<file path="config.mk">
export PLATFORM = asap7
export DESIGN_NAME = program_loader_flat
export DESIGN_NICKNAME = d
export VERILOG_FILES = /design/src/rtl/program_loader_if.sv /design/src/rtl/program_loader.sv /design/src/flat_wrapper.sv
export SDC_FILE = /design/constraint.sdc
export NUM_CORES = 1
export LEC_CHECK = 0
export BUFFER_PORTS_ARGS = -buffer_cell BUFx4_ASAP7_75t_R
export CORE_ASPECT_RATIO = 1.2
export CORE_MARGIN = 1.5
export CORE_UTILIZATION = 50
export CORNER = BC
export CTS_CLUSTER_SIZE = 20
export DETAILED_ROUTE_END_ITERATION = 8
export GPL_ROUTABILITY_DRIVEN = 0
export GPL_TIMING_DRIVEN = 0
export PLACE_DENSITY = 0.72
export REMOVE_ABC_BUFFERS = 1
export SLEW_MARGIN = 20
export SYNTH_ARGS = -nofsm -noshare
export SYNTH_HDL_FRONTEND = slang
export SYNTH_SLANG_ARGS = --single-unit
</file>
<file path="constraint.sdc">
# times in ps, capacitances in fF
create_clock -name clk -period 330 [get_ports clk]
set_clock_uncertainty 10 [all_clocks]
set_input_delay 66 -clock clk [delete_from_list [all_inputs] [get_ports clk]]
set_output_delay 66 -clock clk [all_outputs]
set_load 1 [all_outputs]
</file>
<file path="src/rtl/program_loader_if.sv">
`default_nettype none
// +----------------------------------------------------------------------------+
// | Module      : program_loader_if                                            |
// | Description : Byte-stream handshake plus instruction-memory programming    |
// |               bus shared between an upstream byte source, the loader and   |
// |               instr_fetch.                                                 |
// | Revision    : 1.0 - initial release                                        |
// +----------------------------------------------------------------------------+
interface program_loader_if #(
  parameter int ADDR_W = 9
) ();

  // Byte stream (valid/ready, transfer = in_valid & in_ready)
  logic              in_valid;
  logic [7:0]        in_data;
  logic              in_ready;

  // Instruction-memory programming port
  logic              program_en;
  logic [ADDR_W-1:0] addr;
  logic [31:0]       program_instr;
  logic              stall_en;

  // Upstream side: drives the byte stream, observes everything else
  modport master (
    output in_valid,
    output in_data,
    input  in_ready,
    input  program_en,
    input  addr,
    input  program_instr,
    input  stall_en
  );

  // Loader side: consumes bytes and drives the programming port
  modport slave (
    input  in_valid,
    input  in_data,
    output in_ready,
    output program_en,
    output addr,
    output program_instr,
    output stall_en
  );

endinterface
`default_nettype wire

</file>
<file path="src/rtl/program_loader.sv">
`default_nettype none
// +----------------------------------------------------------------------------+
// | Module      : program_loader                                               |
// | Description : Receives a length-prefixed byte stream, assembles            |
// |               little-endian 32-bit words and writes them to consecutive    |
// |               instruction addresses from 0, holding the core stalled       |
// |               until the whole image has been written.                      |
// | Revision    : 1.0 - initial release                                        |
// +----------------------------------------------------------------------------+
module program_loader #(
  parameter int ADDR_W = 9,
  parameter int DEPTH  = 512
) (
  input  logic              clk,
  input  logic              rst_n,
  program_loader_if.slave   bus,
  input  logic              reload,
  output logic              loaded,
  output logic              err
);

  typedef enum logic [2:0] {
    S_LEN_LO = 3'd0,
    S_LEN_HI = 3'd1,
    S_WORD   = 3'd2,
    S_WRITE  = 3'd3,
    S_DONE   = 3'd4,
    S_RUN    = 3'd5,
    S_ERR    = 3'd6
  } state_t;

  localparam logic [15:0]       c_depth    = 16'(DEPTH);
  localparam logic [ADDR_W-1:0] c_addr_one = ADDR_W'(1);

  state_t            r_state;
  state_t            w_next;

  logic [15:0]       r_count;
  logic [1:0]        r_idx;
  logic [ADDR_W-1:0] r_addr;
  logic [31:0]       r_instr;

  logic              w_ready;
  logic              w_pen;
  logic              w_loaded;
  logic              w_stall;
  logic              w_err;
  logic              w_xfer;
  logic [15:0]       w_len;
  logic              w_len_bad;
  logic              w_last;

  // A byte is consumed only when both sides agree in the same cycle
  assign w_xfer    = bus.in_valid & w_ready;

  // Full word count as it will stand once the high length byte lands
  assign w_len     = {bus.in_data, r_count[7:0]};
  // Zero-length and oversize images are rejected before any write happens
  assign w_len_bad = (w_len == 16'd0) || (w_len > c_depth);

  // The word being written is the last one of the image
  assign w_last    = (16'(r_addr) == (r_count - 16'd1));

  // State register
  always_ff @(posedge clk or negedge rst_n) begin
    if (!rst_n) begin
      r_state <= S_LEN_LO;
    end else begin
      r_state <= w_next;
    end
  end

  // Next-state decode and per-state handshake/strobe outputs
  always_comb begin
    w_next   = r_state;
    w_ready  = 1'b0;
    w_pen    = 1'b0;
    w_loaded = 1'b0;
    w_stall  = 1'b1;
    w_err    = 1'b0;
    case (r_state)
      S_LEN_LO: begin
        w_ready = 1'b1;
        if (bus.in_valid) begin
          w_next = S_LEN_HI;
        end
      end
      S_LEN_HI: begin
        w_ready = 1'b1;
        if (bus.in_valid) begin
          w_next = w_len_bad ? S_ERR : S_WORD;
        end
      end
      S_WORD: begin
        w_ready = 1'b1;
        if (bus.in_valid && (r_idx == 2'd3)) begin
          w_next = S_WRITE;
        end
      end
      S_WRITE: begin
        // Upstream is paused for the single commit cycle
        w_pen  = 1'b1;
        w_next = w_last ? S_DONE : S_WORD;
      end
      S_DONE: begin
        w_loaded = 1'b1;
        w_next   = S_RUN;
      end
      S_RUN: begin
        w_stall = 1'b0;
        if (reload) begin
          w_next = S_LEN_LO;
        end
      end
      S_ERR: begin
        // Keep draining so the byte source never blocks behind a bad frame
        w_ready = 1'b1;
        w_err   = 1'b1;
        if (reload) begin
          w_next = S_LEN_LO;
        end
      end
      default: begin
        w_next = S_LEN_LO;
      end
    endcase
  end

  // Length capture, byte assembly and write-address sequencing
  always_ff @(posedge clk or negedge rst_n) begin
    if (!rst_n) begin
      r_count <= 16'd0;
      r_idx   <= 2'd0;
      r_addr  <= '0;
      r_instr <= 32'd0;
    end else begin
      case (r_state)
        S_LEN_LO: begin
          if (w_xfer) begin
            r_count[7:0] <= bus.in_data;
          end
        end
        S_LEN_HI: begin
          if (w_xfer) begin
            r_count[15:8] <= bus.in_data;
            r_idx         <= 2'd0;
            r_addr        <= '0;
          end
        end
        S_WORD: begin
          // Unreceived byte lanes keep their previous contents
          if (w_xfer) begin
            r_instr[8*r_idx +: 8] <= bus.in_data;
            r_idx                 <= r_idx + 2'd1;
          end
        end
        S_WRITE: begin
          // Final address is held so addr never wraps past DEPTH-1
          if (!w_last) begin
            r_addr <= r_addr + c_addr_one;
            r_idx  <= 2'd0;
          end
        end
        S_RUN, S_ERR: begin
          if (reload) begin
            r_addr <= '0;
          end
        end
        default: begin
        end
      endcase
    end
  end

  assign bus.in_ready      = w_ready;
  assign bus.program_en    = w_pen;
  assign bus.addr          = r_addr;
  assign bus.program_instr = r_instr;
  assign bus.stall_en      = w_stall;
  assign loaded            = w_loaded;
  assign err               = w_err;

endmodule
`default_nettype wire

</file>
<file path="src/flat_wrapper.sv">
// flat-port wrapper written by rule: the top's interface ports become plain ports
module program_loader_flat 
#(
  parameter int ADDR_W = 9,
  parameter int DEPTH  = 512
)
  (clk, rst_n, reload, loaded, err, bus_in_valid, bus_in_data, bus_in_ready, bus_program_en, bus_addr, bus_program_instr, bus_stall_en);
  program_loader_if #(.ADDR_W(ADDR_W)) bus_i ();
  input  logic clk;
  input  logic rst_n;
  input  logic reload;
  output logic loaded;
  output logic err;
  input wire logic [$bits(bus_i.in_valid)-1:0] bus_in_valid;
  input wire logic [$bits(bus_i.in_data)-1:0] bus_in_data;
  output wire logic [$bits(bus_i.in_ready)-1:0] bus_in_ready;
  output wire logic [$bits(bus_i.program_en)-1:0] bus_program_en;
  output wire logic [$bits(bus_i.addr)-1:0] bus_addr;
  output wire logic [$bits(bus_i.program_instr)-1:0] bus_program_instr;
  output wire logic [$bits(bus_i.stall_en)-1:0] bus_stall_en;
  assign bus_i.in_valid = bus_in_valid;
  assign bus_i.in_data = bus_in_data;
  assign bus_in_ready = bus_i.in_ready;
  assign bus_program_en = bus_i.program_en;
  assign bus_addr = bus_i.addr;
  assign bus_program_instr = bus_i.program_instr;
  assign bus_stall_en = bus_i.stall_en;
  program_loader #(.ADDR_W(ADDR_W), .DEPTH(DEPTH)) u_core (.clk(clk), .rst_n(rst_n), .bus(bus_i), .reload(reload), .loaded(loaded), .err(err));
endmodule
</file>
---- Word-level counts from Yosys, hierarchy flattened ----
Cells that the tools add are included.
storage, ports and cells
  register bits after elaboration ......... 62
  input bits .............................. 12
  output and inout port bits .............. 46
  word-level logic and storage cells ...... 64
cells by class
  add/sub/neg operators ................... 4
  order comparisons ....................... 1
  eq/ne operators ......................... 15
  shift-type cells ........................ 2
  muxes and demuxes ....................... 21
  bitwise gates (word level) .............. 1
  reduce and logical (&&, ||, !) cells .... 14
operators by type and width
  cell                                                                               number
  5-bit negator with 34-bit output                                                   1
  8-bit by 34-bit variable shift with 32-bit output, first input constant            1
  8-bit by 34-bit variable part select with 32-bit output                            1
  32-bit bitwise mux                                                                 1
  9-bit 2-to-1 mux                                                                   3
  9-bit one-hot mux with 3 select lines                                              1
  3-bit 2-to-1 mux                                                                   6
  3-bit one-hot mux with 6 select lines                                              1
  9-bit by 16-bit == test with 1-bit output                                          1
  16-bit by 10-bit greater-than comparator with 1-bit output, second input constant  1
  16-bit zero test                                                                   1
  16-bit by 1-bit subtractor with 16-bit output, second input constant               1
  4-bit AND reduction                                                                3
  9-bit by 1-bit adder with 9-bit output, second input constant                      1
  3-bit == test, second input constant                                               3
  2-bit by 1-bit != test with 1-bit output, second input constant                    4
  3-bit by 2-bit == test with 1-bit output, second input constant                    2
  2-bit 2-to-1 mux                                                                   3
  2-bit != test, second input constant                                               3
  2-bit one-hot mux with 3 select lines                                              1
  2-bit AND reduction                                                                3
  3-bit nonzero test                                                                 2
  1-bit 2-to-1 mux                                                                   5
  4-bit OR reduction                                                                 1
  8 further kinds                                                                    8

---- Logic depth before layout (Yosys ltp) ----
Gate-level depths: netlist (run 1).
  depth after elaboration ................. 6
  depth in mapped cells ................... 9
  mapped depth without buffers ............ 7

---- Worst setup path after synthesis (run 1) ----
Ideal clock, no wire load.
  kind .................................... register to register
  start point ............................. reg u_core.r_count[1]
  end point ............................... reg u_core.r_addr[3], in the netlist u_core.bus.addr[3]
  setup time .............................. 14.7 ps
  arrival time ............................ 247.3 ps
  data required time ...................... 305.3 ps
  slack ................................... 58.0 ps
  stages on the path, launching flop included .. 10
  path buffers ............................ 2
  period minus slack after synthesis ...... 272.0 ps
  cell sequence ........................... DFFASRHQNx1 AND4x1 BUFx6f AND4x1 XNOR2x2 AOI221x1 AND4x2 BUFx3 AND4x1 AO211x2
on the way
  cells in the longest elaborated chain, start to end .. 4
ends and longest elaborated chain
  what                                           RTL line               source
  from (decl)                                    program_loader.sv:38   logic [15:0] r_count;
  from (signal assigned)                         program_loader.sv:140  r_count[7:0] <= bus.in_data;
  16-bit by 1-bit subtractor with 16-bit output  program_loader.sv:62   assign w_last = (16'(r_addr) == (r_count - 16'd1));
  9-bit by 16-bit == test with 1-bit output      program_loader.sv:62
  2-bit != test (no source line)                 -
  4-bit AND reduction (no source line)           -
  to (signal assigned)                           program_loader.sv:160  r_addr <= r_addr + c_addr_one;
  to (decl)                                      program_loader.sv:40   logic [ADDR_W-1:0] r_addr;
No other way between the ends.
A chain may end at the register's enable or synchronous reset.

---- Worst setup path in the final report (run 1) ----
  start point ............................. reg u_core.r_state[1]
  end point ............................... out bus_program_en
on the way
  cells in the longest elaborated chain, start to end .. 2
ends and longest elaborated chain
  what                                      RTL line              source
  from (decl)                               program_loader.sv:35  state_t r_state;
  from (signal assigned)                    program_loader.sv:69  r_state <= w_next;
  3-bit by 2-bit == test with 1-bit output  program_loader.sv:81  case (r_state)
  1-bit 2-to-1 mux                          program_loader.sv:81
  to (decl)                                 flat_wrapper.sv:17    output wire logic [$bits(bus_i.program_en)-1:0] bus_program_en;
No other way between the ends.

==> results.md, run 1 <==
- Outcome: finished, final reports clean
- Worst-Margin Slew: ~140 ps
- Global Route Usage Sum: a little under 8%
- Die area: approximately 180 um^2
- Largest stage delay on the critical path: around 73 ps
- Max-cap violations: 0
- RSZ-0062 raised after global routing: no
- Crit Path Category: reg2out
- Crit share post-route: just under 100%
- Longest Clk Path Bufs: 2
- P_sw: approximately 600 uW
- Initial DRC count: about 110
- # rows: between 40 and 50
- Adder-cell area share of the yosys netlist: less than 1%
- CP Launch Type: register
- DRC violations left: 0
- Worst EP required: 254 ps
- CTS Hold Bufs: 0
- DR pass1 iterations: 4
- Number of global-route vias before repair: between 3,000 and 4,000
- Area Growth Syn to Fin: 21.2%
- Final Slew Violations: 0
- CP Data Arrival Time: between 200 and 250 ps
- Seq cells post-synth: 62
- Pleak: approximately 0.031 uW
- Seq/Total Area, Yosys: between 40% and 50%
- Final Critical Period: between 300 and 400 ps
- Ant. Diodes: 0
- Clock Latency Late Sink: roughly 46 ps
- Routed Antenna Nets: 0
- Critical path fanouts, max: 16
- WL per Instance: about 1.9 um
- Hold/Removal Path Class: in2async
- Post-synthesis xor/xnor area fraction: under 10%
- CTS sink cnt: 62
- FMAX: approximately 3.1 GHz
- Share of layout cells above drive strength 1: 30.1%
- Clock share of power: between 10% and 20%
- First-pass GRT wire length: about 1800 um
- Synth Instances: between 300 and 400
- Vias: between 3,000 and 4,000
- Pin count of the biggest net entering global routing: 63
- Port bufs: 57
- Net Sw Frac: 36.4%
- Main combinational cell family by area after synthesis: compound AO/OA/AOI/OAI gates
- WL final: roughly 1100 um
- Simple-Gate Fraction of Synth Area: about a fifth
- Initial Util: 51.0%
- Grt ovf: 0
- H-tree levels: 3
- Setup TNS: 0 ps
- Crit. End Element: output port
- Fillers: 572
- Cell variety after synth: 39
- Fraction of power consumed by sequential logic: 35.8%
- Die Ht: around 14 um
- Top Ports: 58
- Clk slew on worst S/H paths: roughly 15 ps
- Crit-path cells: NOR2x1, NAND2x1, INVx2, BUFx4
- Post-Synthesis Cell Area: 52.4 um^2
- Core ar.: slightly above 100 um^2
- Relative max-transition margin: 55.3%
- Synth Warn #: 1
- Power Density: 25,600 nW/um^2
- Final Hold Viols: 0
- Die span in x: about 12 um
- Clock Root Buffer: BUFx4
- Internal power: between 1000 and 1500 uW
- Num CTS Buffers: 9
- DP HPWL: 786 um
- Fin Hold WS: ~20 ps
- Setup Viol. Count Final: 0
- Max IR drop VDD: ~0.0095 V
- Nets: roughly 500
- Compound-Gate Fraction of Synth Area: approximately 23%
- CP max-delay cell: DFFASRHQNx1
- Number of vias per cell: slightly below 7
- Logic pwr share: 50.3%
- Syn avg cell area: 0.139 um^2
- CTS tree: built
[cells in the mapped netlist]
library cell / n / area, um^2
OA211x2: 6 / 0.700
AND3x1: 14 / 1.22
AND2x2: 9 / 0.787
OAI21x1: 5 / 0.583
AND5x2: 1 / 0.292
AND4x2: 2 / 0.233
AO22x1: 2 / 0.262
INVx2: 1 / 0.0583
DFFASRHQNx1: 62 / 23.5
OA21x2: 31 / 3.16
AO211x2: 1 / 0.233
MAJx2: 2 / 0.262
OR2x2: 2 / 0.175
AO32x2: 1 / 0.131
NAND2x1: 15 / 1.31
AO22x2: 2 / 0.292
NAND2x2: 1 / 0.146
AO32x1: 1 / 0.117
AND3x4: 1 / 0.204
AOI221x1: 1 / 0.204
OR4x1: 2 / 0.204
XNOR2x2: 6 / 0.962
BUFx3: 2 / 0.175
AO21x1: 53 / 4.64
OR3x1: 7 / 0.612
BUFx6f: 1 / 0.146
TIEHIx1: 1 / 0.0437
NOR2x1: 31 / 2.71
AOI21x1: 5 / 0.583
AOI22x1: 1 / 0.146
XOR2x2: 7 / 1.12
INVx1: 54 / 2.36
AO221x1: 5 / 0.729
AND5x1: 2 / 0.233
AND4x1: 17 / 1.74
OAI22x1: 1 / 0.146
BUFx2: 18 / 1.31
NOR3x1: 3 / 0.481
AOI211x1: 1 / 0.175
[flip-flops by register name (all words and copies together) (netlist names)]
| register | flops |
|---|---|
| u_core.bus.program_instr | 32 |
| u_core.r_count | 16 |
| u_core.bus.addr | 9 |
| u_core.r_state | 3 |
| u_core.r_idx | 2 |
[worst paths after layout]
kind,start,end,slack (ps),cells after the start
max in group asynchronous,rst_n,u_core.r_state[2]$_DFFE_PN0P_,246,1
worst min-delay path,rst_n,u_core.bus.addr[3]$_DFFE_PN0P_,20,1
worst max register to register,u_core.r_state[1]$_DFFE_PN0P_,u_core.bus.program_instr[16]$_DFFE_PN0P_,17,6
worst min register to register,u_core.r_idx[0]$_DFFE_PN0P_,u_core.r_idx[0]$_DFFE_PN0P_,36,1
min in group clk,bus_in_data[3],u_core.r_count[3]$_DFFE_PN0P_,33,2
worst max-delay path,u_core.r_state[1]$_DFFE_PN0P_,bus_program_en,12,4
[per-stage QoR]
step	total power (uW)	cell area (um^2)	setup slack, ps	instances	util (%)
4_1_cts	1630	63.5	14.1	573	61.8
5_1_grt	1680	63.5	2.61	573	61.8
3_3_place_gp	1400	61.6	25.4	556	60.0
6_report	1630	63.5	12.1	573	61.8
3_5_place_dp	1400	61.6	25.1	556	60.0
2_1_floorplan	1180	53.4	52.1	417	-
[final cells by class]
class                           count  area (um^2)  area share (%)
Clock buffer                       14         1.60            2.53
Sequential cell                    62         23.5            37.0
Tie cell                           62         2.71            4.27
Clock inverter                      2        0.160           0.253
Inverter                           55         2.43            3.83
Tap cell                           82         2.39            3.76
Multi-Input combinational cell    238         24.8            39.0
Timing Repair Buffer               58         5.90            9.30
[kinds of logic (layout without fill, tap and decap cells)]
logic type / Yosys count / in the layout
adder cells (fa/ha/maj): 2 / 2
buffers and inverters: 76 / 129
AO/OA/AOI/OAI: 116 / 116
AND/OR/NAND/NOR: 107 / 107
flip-flops: 62 / 62
other: 1 / 62
XOR/XNOR: 13 / 13
[per-layer routing]
metal / vias to the layer above / routed length [um] / track usage, %
M4: 41 / 105 / 2.72
M2: 2137 / 415 / 17.8
M1: 1437 / - / -
M7: - / 0 / 0
M6: 0 / 0 / 0
M5: 0 / 28 / 2.34
M3: 240 / 555 / 15.5
[critical path, delay by kind of cell (launching register included)]
family | cells | cell delay, ps
buffers and inverters | 2 | 60
and+or+nand+nor | 2 | 58
DFF | 1 | 73
[what timing repair did]
item	CTS	global route
endpoints found under the setup margin	1	0
setup buffers	1	0
resized for setup	1	0
[layout by cell type (no fill, tap or decap), drive strengths merged]
cell type / instances
AND2: 9
AND3: 15
AND4: 19
AND5: 3
AO21: 53
AO211: 1
AO22: 4
AO221: 5
AO32: 2
AOI21: 5
AOI211: 1
AOI22: 1
AOI221: 1
BUF: 72
DFFASRHQN: 62
INV: 57
MAJ: 2
NAND2: 16
NOR2: 31
NOR3: 3
OA21: 31
OA211: 6
OAI21: 5
OAI22: 1
OR2: 2
OR3: 7
OR4: 2
TIEHI: 62
XNOR2: 6
XOR2: 7
[power by group through the flow]
stage / sequential [uW] / clock [uW] / combinational, uW
after floorplan: 576 / 0 / 600
after global placement: 595 / 0 / 801
after detailed placement: 596 / 0 / 809
after CTS: 583 / 227 / 822
after global routing: 592 / 236 / 857
final: 584 / 226 / 818
Note: power is estimated with default switching activity, not from simulation.
==> run 2: changes to the inputs <==
Settings changed: ABC_AREA from default to 1, PLACE_DENSITY 0.72 to 0.71.
==> results.md, run 2 <==
- Outcome: finished, final reports clean (unchanged)
- H-tree levels: 3 (unchanged)
- Cell variety after synth: 27 (was 39)
- Clock Root Buffer: BUFx4 (unchanged)
- # rows: 44 (was 41)
- CP max-delay cell: DFFASRHQNx1 (unchanged)
- Top cell type's share of synthesized area: 38.6% (was 44.9%)
- Cell types with the highest counts after synthesis: NOR2x1 (80), INVx1 (76), DFFASRHQNx1 (62) (was DFFASRHQNx1 (62), INVx1 (54), AO21x1 (53))
- Longest Clk Path Bufs: 2 (unchanged)
- CTS sink cnt: 62 (unchanged)
- Logic pwr share: 52.2% (was 50.3%)
- CP Launch Type: register (unchanged)
- Post-CTS setup buffer count: 0 (was 1)
- Crit Path Category: reg2reg (was reg2out)
- Post_cts resized: 0 (was 1)
- Final Hold Viols: 0 (unchanged)
- First-pass GRT wire length: 1870 um (was 1750 um)
- Initial Util: 51.0% (about the same)
- Reg2reg path depth: 11 (was 6)
- DP HPWL: 891 um (was 786 um)
- Top Ports: 58 (unchanged)
- Routed Antenna Nets: 0 (unchanged)
- Nets: 590 (was 498)
- Synth Warn #: 1 (unchanged)
- Share of layout cells above drive strength 1: 21.8% (was 30.1%)
- Fin Hold WS: 18.4 ps (was 20.2 ps)
- Worst-Margin Slew: 159 ps (was 143 ps)
- Dominant synthesized flop cell: DFFASRHQNx1 (unchanged)
- FMAX: 3.15 GHz (about the same)
- Global Route Usage Sum: 7.38% (was 7.84%)
- Final Critical Period: 317 ps (was 318 ps)
- Commonest non-fill, non-tap cell in the layout: NOR2x1 (was BUFx4)
- Vias: 4,079 (was 3,855)
- Largest register FFs: 32 (unchanged)
- Area Growth Syn to Fin: 18.1% (was 21.2%)
- Worst slack, placed: 16.6 ps (was 25.1 ps)
- Max-cap violations: 0 (unchanged)
- Worst Setup EP: u_core.bus.addr[6]$_DFFE_PN0P_ (was bus_program_en)
- Relative max-transition margin: 50.2% (was 55.3%)
- Ant. Diodes: 0 (unchanged)
- Seq cells post-synth: 62 (unchanged)
- Internal power: 961 uW (was 1030 uW)
- Critical path fanouts, max: 10 (was 16)
- Crit-path cells: NAND2x2, NOR2x2, NAND3x1, XOR2x2, OAI21x1, NOR2x1, NAND2x1, NOR2x1, AOI21x1, NAND3x1, NAND2x2 (was NOR2x1, NAND2x1, INVx2, BUFx4)
- CTS tree: built (unchanged)
- Hold/Removal Path Class: in2async (unchanged)
- WL per Instance: 1.72 um (was 1.93 um)
- Crit. End Element: register (was output port)
- Storage cell area: 23.5 um^2 (unchanged)
- CP Data Arrival Time: 339 ps (was 242 ps)
- Setup TNS: 0 ps (unchanged)
- Net Sw Frac: 40.6% (was 36.4%)
- Post-Synthesis Cell Area: 60.9 um^2 (was 52.4 um^2)
- Port bufs: 57 (unchanged)
- P_sw: 655 uW (was 593 uW)
- Worst setup startpoint: u_core.r_count[1]$_DFFE_PN0P_ (was u_core.r_state[1]$_DFFE_PN0P_)
- Crit share post-route: 96.2% (was 96.3%)
- WP depth: 11 (was 4)
- Die Ht: 15.1 um (was 14.2 um)
- Number of global-route vias before repair: 3,887 (was 3,512)
- Die span in x: 13.1 um (was 12.3 um)
- Setup Viol. Count Final: 0 (unchanged)
- Grt ovf: 0 (unchanged)
- R2r endpoint: u_core.bus.addr[6]$_DFFE_PN0P_ (was u_core.bus.program_instr[16]$_DFFE_PN0P_)
- Final Slew Violations: 0 (unchanged)
- Die area: 197 um^2 (was 175 um^2)
- R2R Path Start: u_core.r_count[1]$_DFFE_PN0P_ (was u_core.r_state[1]$_DFFE_PN0P_)
- Flop2flop setup slack: 13 ps (was 17 ps)
- Largest stage delay on the critical path: 60 ps (was 73 ps)
- Largest area contributor in the netlist: DFFASRHQNx1 (unchanged)
- Clk slew on worst S/H paths: 16 ps (was 15 ps)
- DR pass1 iterations: 2 (was 4)
- Top-count cell post-synth: NOR2x1 (was DFFASRHQNx1)
- Clock share of power: 14.5% (was 13.9%)
- WL final: 1150 um (was 1100 um)
- DRC violations left: 0 (unchanged)
- Post-placement cell count: 655 (was 556)
- Fraction of power consumed by sequential logic: 33.3% (was 35.8%)
- Synth area leaders: DFFASRHQNx1 (39%), NOR2x1 (11%), AO21x1 (7.5%), NAND2x1 (7.5%), INVx1 (5.5%) (was DFFASRHQNx1 (45%), AO21x1 (8.8%), OA21x2 (6.0%), NOR2x1 (5.2%), INVx1 (4.5%))
- Area of the multi-input gates: 31.8 um^2 (was 24.8 um^2)
- Ys async rst share: 100% (unchanged)
- Max IR drop VDD: 0.00469 V (was 0.00947 V)
- Non-filler cells, final: 670 (was 573)
- Final worst slack: 12.6 ps (was 12.1 ps)
- Pin count of the biggest net entering global routing: 63 (unchanged)
- Power Density: 22,500 nW/um^2 (was 25,600 nW/um^2)
- RSZ-0062 raised after global routing: no (unchanged)
- CP delay by family, top: simple AND/OR/NAND/NOR gates (was flip-flops)
- Initial DRC count: 95 (was 111)
- Worst Path Buf+Inv: 0 (was 2)
- Seq/Total Area, Yosys: 38.6% (was 44.9%)
- Most frequent cells in the layout: NOR2x1 (80), INVx1 (76), BUFx4 (66), DFFASRHQNx1 (62), TIEHIx1 (62) (was BUFx4 (66), DFFASRHQNx1 (62), TIEHIx1 (62), AO21x1 (53), INVx1 (53))
- Number of vias per cell: 6.09 (was 6.73)
- Synth Instances: 470 (was 377)
- Syn avg cell area: 0.130 um^2 (was 0.139 um^2)
- Core ar.: 119 um^2 (was 103 um^2)
- Fillers: 664 (was 572)
- Num CTS Buffers: 9 (unchanged)
- CTS Hold Bufs: 0 (unchanged)
- Worst EP required: 352 ps (was 254 ps)
- Pleak: 0.0368 uW (was 0.0312 uW)
- Clock Latency Late Sink: 46 ps (about the same)
## run 2: cell count changes in the layout (fill, tap and decap cells not counted), moves of 5 or more
| cell | delta |
|---|---|
| OAI21x1 | +11 |
| AND4x1 | -16 |
| OA211x2 | -5 |
| XOR2x2 | +9 |
| INVx1 | +23 |
| NOR2x1 | +49 |
| NAND2x2 | +12 |
| NAND2x1 | +37 |
| OR3x1 | -7 |
| OA21x2 | -26 |
| NAND3x1 | +18 |
| AO221x1 | -5 |
## run 2: area by class of cell
type / instances / area share (%)
Inverter: 82 / 5.11
Tie cell: 62 / 3.77
Clock buffer: 13 / 2.33
Tap cell: 88 / 3.57
Clock inverter: 2 / 0.223
Timing Repair Buffer: 57 / 8.09
Sequential cell: 62 / 32.7
Multi-Input combinational cell: 304 / 44.2
## run 2: power groups by stage
stage / sequential (uW) / clock, uW / combinational, uW
final: 539 / 235 / 843
after global routing: 547 / 246 / 883
after CTS: 539 / 237 / 848
after detailed placement: 545 / 0 / 846
after global placement: 544 / 0 / 838
after floorplan: 530 / 0 / 652
## run 2: per-layer routing
layer	up-vias	track usage (%)	wire (um)
M7	-	0	0
M6	0	0	0
M5	0	2.03	28
M4	36	2.74	107
M3	218	15.8	610
M2	2233	15.1	407
M1	1592	-	-
## run 2: how the worst min path moves through the flow
stage	depth (start not counted)	end	slack, ps	start
floorplan	2	u_core.bus.program_instr[30]$_DFFE_PN0P_	39	u_core.bus.program_instr[30]$_DFFE_PN0P_
global placement	2	u_core.bus.program_instr[4]$_DFFE_PN0P_	38	u_core.bus.program_instr[4]$_DFFE_PN0P_
detailed placement	2	u_core.bus.program_instr[30]$_DFFE_PN0P_	38	u_core.bus.program_instr[30]$_DFFE_PN0P_
CTS	1	u_core.bus.addr[1]$_DFFE_PN0P_	27	rst_n
global route	1	u_core.bus.addr[1]$_DFFE_PN0P_	24	rst_n
finish	1	u_core.bus.addr[1]$_DFFE_PN0P_	18	rst_n
## run 2: metrics by stage
| step | utilization [%] | power (uW) | cell area (um^2) |
|---|---|---|---|
| 5_1_grt | 60.3 | 1670 | 71.9 |
| 3_5_place_dp | 58.7 | 1390 | 70.1 |
| 3_3_place_gp | 58.7 | 1380 | 70.1 |
| 6_report | 60.3 | 1620 | 71.9 |
| 2_1_floorplan | - | 1180 | 61.7 |
| 4_1_cts | 60.3 | 1620 | 71.9 |
## run 2: cells by family after synthesis
kind of cell / Yosys count / share of synthesized area [%]
and+or+nand+nor: 199 / 32.9
buffers and inverters: 103 / 9.08
AOI/OAI and AO/OA: 80 / 12.7
DFF: 62 / 38.6
xor gates and xnor gates: 25 / 6.66
other: 1 / 0.0719
==> run 3: changes to the inputs <==
Settings changed: CORE_ASPECT_RATIO 1.2 to default.
==> results.md, run 3 (same netlist as run 2, synthesis figures left out) <==
- WL final: 1110 um (was 1150 um)
- Die span in x: 14.0 um (was 13.1 um)
- Vias: 4,057 (was 4,079)
- Post_cts resized: 0 (unchanged)
- Grt ovf: 0 (unchanged)
- CTS sink cnt: 62 (unchanged)
- Final worst slack: 14.4 ps (was 12.6 ps)
- Worst setup startpoint: u_core.r_count[1]$_DFFE_PN0P_ (unchanged)
- Post-DP Area: 69.8 um^2 (was 70.1 um^2)
- DRC violations left: 0 (unchanged)
- RSZ-0062 raised after global routing: no (unchanged)
- M2 GRT Util: 15.4% (was 15.1%)
- R2R Path Start: u_core.r_count[1]$_DFFE_PN0P_ (unchanged)
- Reg2reg path depth: 11 (unchanged)
- M4 usage: 2.64% (was 2.74%)
- Setup Viol. Count Final: 0 (unchanged)
- Worst slack, placed: 17.7 ps (was 16.6 ps)
- WL per Instance: 1.67 um (was 1.72 um)
- Largest register FFs: 32 (unchanged)
- Crit-path cells: NAND2x2, NOR2x2, NAND3x1, XOR2x2, OAI21x1, NOR2x1, NAND2x1, NOR2x1, AOI21x1, NAND3x1, NAND2x2 (unchanged)
- Num CTS Buffers: 9 (unchanged)
- Pleak: 0.0367 uW (was 0.0368 uW)
- Busiest grt layer: M2 (was M3)
- Most frequent cells in the layout: NOR2x1 (80), INVx1 (76), BUFx4 (66), DFFASRHQNx1 (62), TIEHIx1 (62) (unchanged)
- Area Growth Syn to Fin: 17.6% (was 18.1%)
- # rows: 40 (was 44)
- Post-CTS setup buffer count: 0 (unchanged)
- Routed Antenna Nets: 0 (unchanged)
- Worst-Margin Slew: 161 ps (was 159 ps)
- Clock Latency Late Sink: 46 ps (about the same)
- Number of vias per cell: 6.12 (was 6.09)
- DP HPWL: 864 um (was 891 um)
- H-tree levels: 3 (unchanged)
- DR pass1 iterations: 3 (was 2)
- Longest Clk Path Bufs: 2 (unchanged)
- CP max-delay cell: DFFASRHQNx1 (unchanged)
- CTS tree: built (unchanged)
- Clk slew on worst S/H paths: 16 ps (about the same)
- M3 usage: 14.0% (was 15.8%)
- Max IR drop VDD: 0.00855 V (was 0.00469 V)
- Area of the multi-input gates: 31.8 um^2 (unchanged)
- Power Density: 22,400 nW/um^2 (was 22,500 nW/um^2)
- Initial DRC count: 69 (was 95)
- Flop2flop setup slack: 14 ps (was 13 ps)
- Core ar.: 119 um^2 (about the same)
- DR WL M3: 552 um (was 610 um)
- CP Launch Type: register (unchanged)
- FMAX: 3.17 GHz (was 3.15 GHz)
- Worst Setup EP: u_core.bus.addr[1]$_DFFE_PN0P_ (was u_core.bus.addr[6]$_DFFE_PN0P_)
- Storage cell area: 23.5 um^2 (unchanged)
- Die area: 197 um^2 (about the same)
- Pin count of the biggest net entering global routing: 63 (unchanged)
- Clock Root Buffer: BUFx4 (unchanged)
- Critical path fanouts, max: 10 (unchanged)
- CP Data Arrival Time: 337 ps (was 339 ps)
- Crit Path Category: reg2reg (unchanged)
- Share of layout cells above drive strength 1: 22.0% (was 21.8%)
- Commonest non-fill, non-tap cell in the layout: NOR2x1 (unchanged)
- Final Critical Period: 316 ps (was 317 ps)
- Initial Util: 51.2% (was 51.0%)
- WL M2: 422 um (was 407 um)
- R2r endpoint: u_core.bus.addr[1]$_DFFE_PN0P_ (was u_core.bus.addr[6]$_DFFE_PN0P_)
- Fillers: 636 (was 664)
- Global Route Usage Sum: 7.03% (was 7.38%)
- Max-cap violations: 0 (unchanged)
- Final Hold Viols: 0 (unchanged)
- M4 wire len: 94 um (was 107 um)
- Nets: 590 (unchanged)
- Relative max-transition margin: 49.7% (was 50.2%)
- Crit. End Element: register (unchanged)
- Top Ports: 58 (unchanged)
- CTS Hold Bufs: 0 (unchanged)
- First-pass GRT wire length: 1810 um (was 1870 um)
- Fin area: 71.6 um^2 (was 71.9 um^2)
- Die Ht: 14.0 um (was 15.1 um)
- Crit share post-route: 95.6% (was 96.2%)
- Largest stage delay on the critical path: 61 ps (was 60 ps)
- Number of global-route vias before repair: 3,821 (was 3,887)
- Outcome: finished, final reports clean (unchanged)
- Port bufs: 57 (unchanged)
- Ant. Diodes: 0 (unchanged)
- Hold/Removal Path Class: in2async (unchanged)
- Setup TNS: 0 ps (unchanged)
- Final Slew Violations: 0 (unchanged)
- Worst EP required: 351 ps (was 352 ps)
## run 3: cell count changes in the layout (fill, tap and decap cells not counted)
cell / delta
BUFx2: +1
BUFx8: -2
INVx4: +1
INVx5: +1
## run 3: per-layer routing
layer  up-vias  part of all wire [%]
M1        1593                     -
M2        2216                    38
M3         198                    50
M4          50                   8.5
M5           0                   3.7
M6           0                     0
M7           -                     0
## run 3: final cells by class
type / count / share of cell area (%)
clock buffer: 12 / 1.96
tap: 80 / 3.26
tie: 62 / 3.79
timing repair buffer: 57 / 8.13
multi-input combinational: 304 / 44.4
inverter: 82 / 5.13
clock inverter: 4 / 0.489
sequential: 62 / 32.8
## run 3: report_power, final
part	total, uW	leakage (uW)	switching [uW]	internal (uW)
clock	221	0.00137	111	110
sequential	540	0.00703	128	412
combinational	840	0.0283	420	420
## run 3: per-stage QoR
step | hold slack (ps) | power (uW) | cells | util, %
detailed placement | 38.2 | 1390 | 647 | 58.7
floorplan | 38.8 | 1180 | 510 | -
global placement | 37.8 | 1380 | 647 | 58.7
finish | 15.5 | 1600 | 663 | 60.2
CTS | 28.2 | 1610 | 663 | 60.2
global route | 20.5 | 1660 | 663 | 60.2
## run 3: how the worst min path moves through the flow
stage,endpoint,cells past startpoint
after floorplan,u_core.bus.program_instr[30]$_DFFE_PN0P_,2
after global placement,u_core.bus.program_instr[24]$_DFFE_PN0P_,2
after detailed placement,u_core.bus.program_instr[24]$_DFFE_PN0P_,2
after CTS,u_core.r_count[11]$_DFFE_PN0P_,2
after global routing,u_core.r_state[0]$_DFFE_PN0P_,1
final,u_core.r_state[0]$_DFFE_PN0P_,1
## run 3: worst max-delay path: cells and delay by family (launching register included)
kind             cells  cell delay [ps]
AND/OR/NAND/NOR      8              138
flip-flops           1               61
AO/OA/AOI/OAI        2               54
XOR/XNOR             1               31
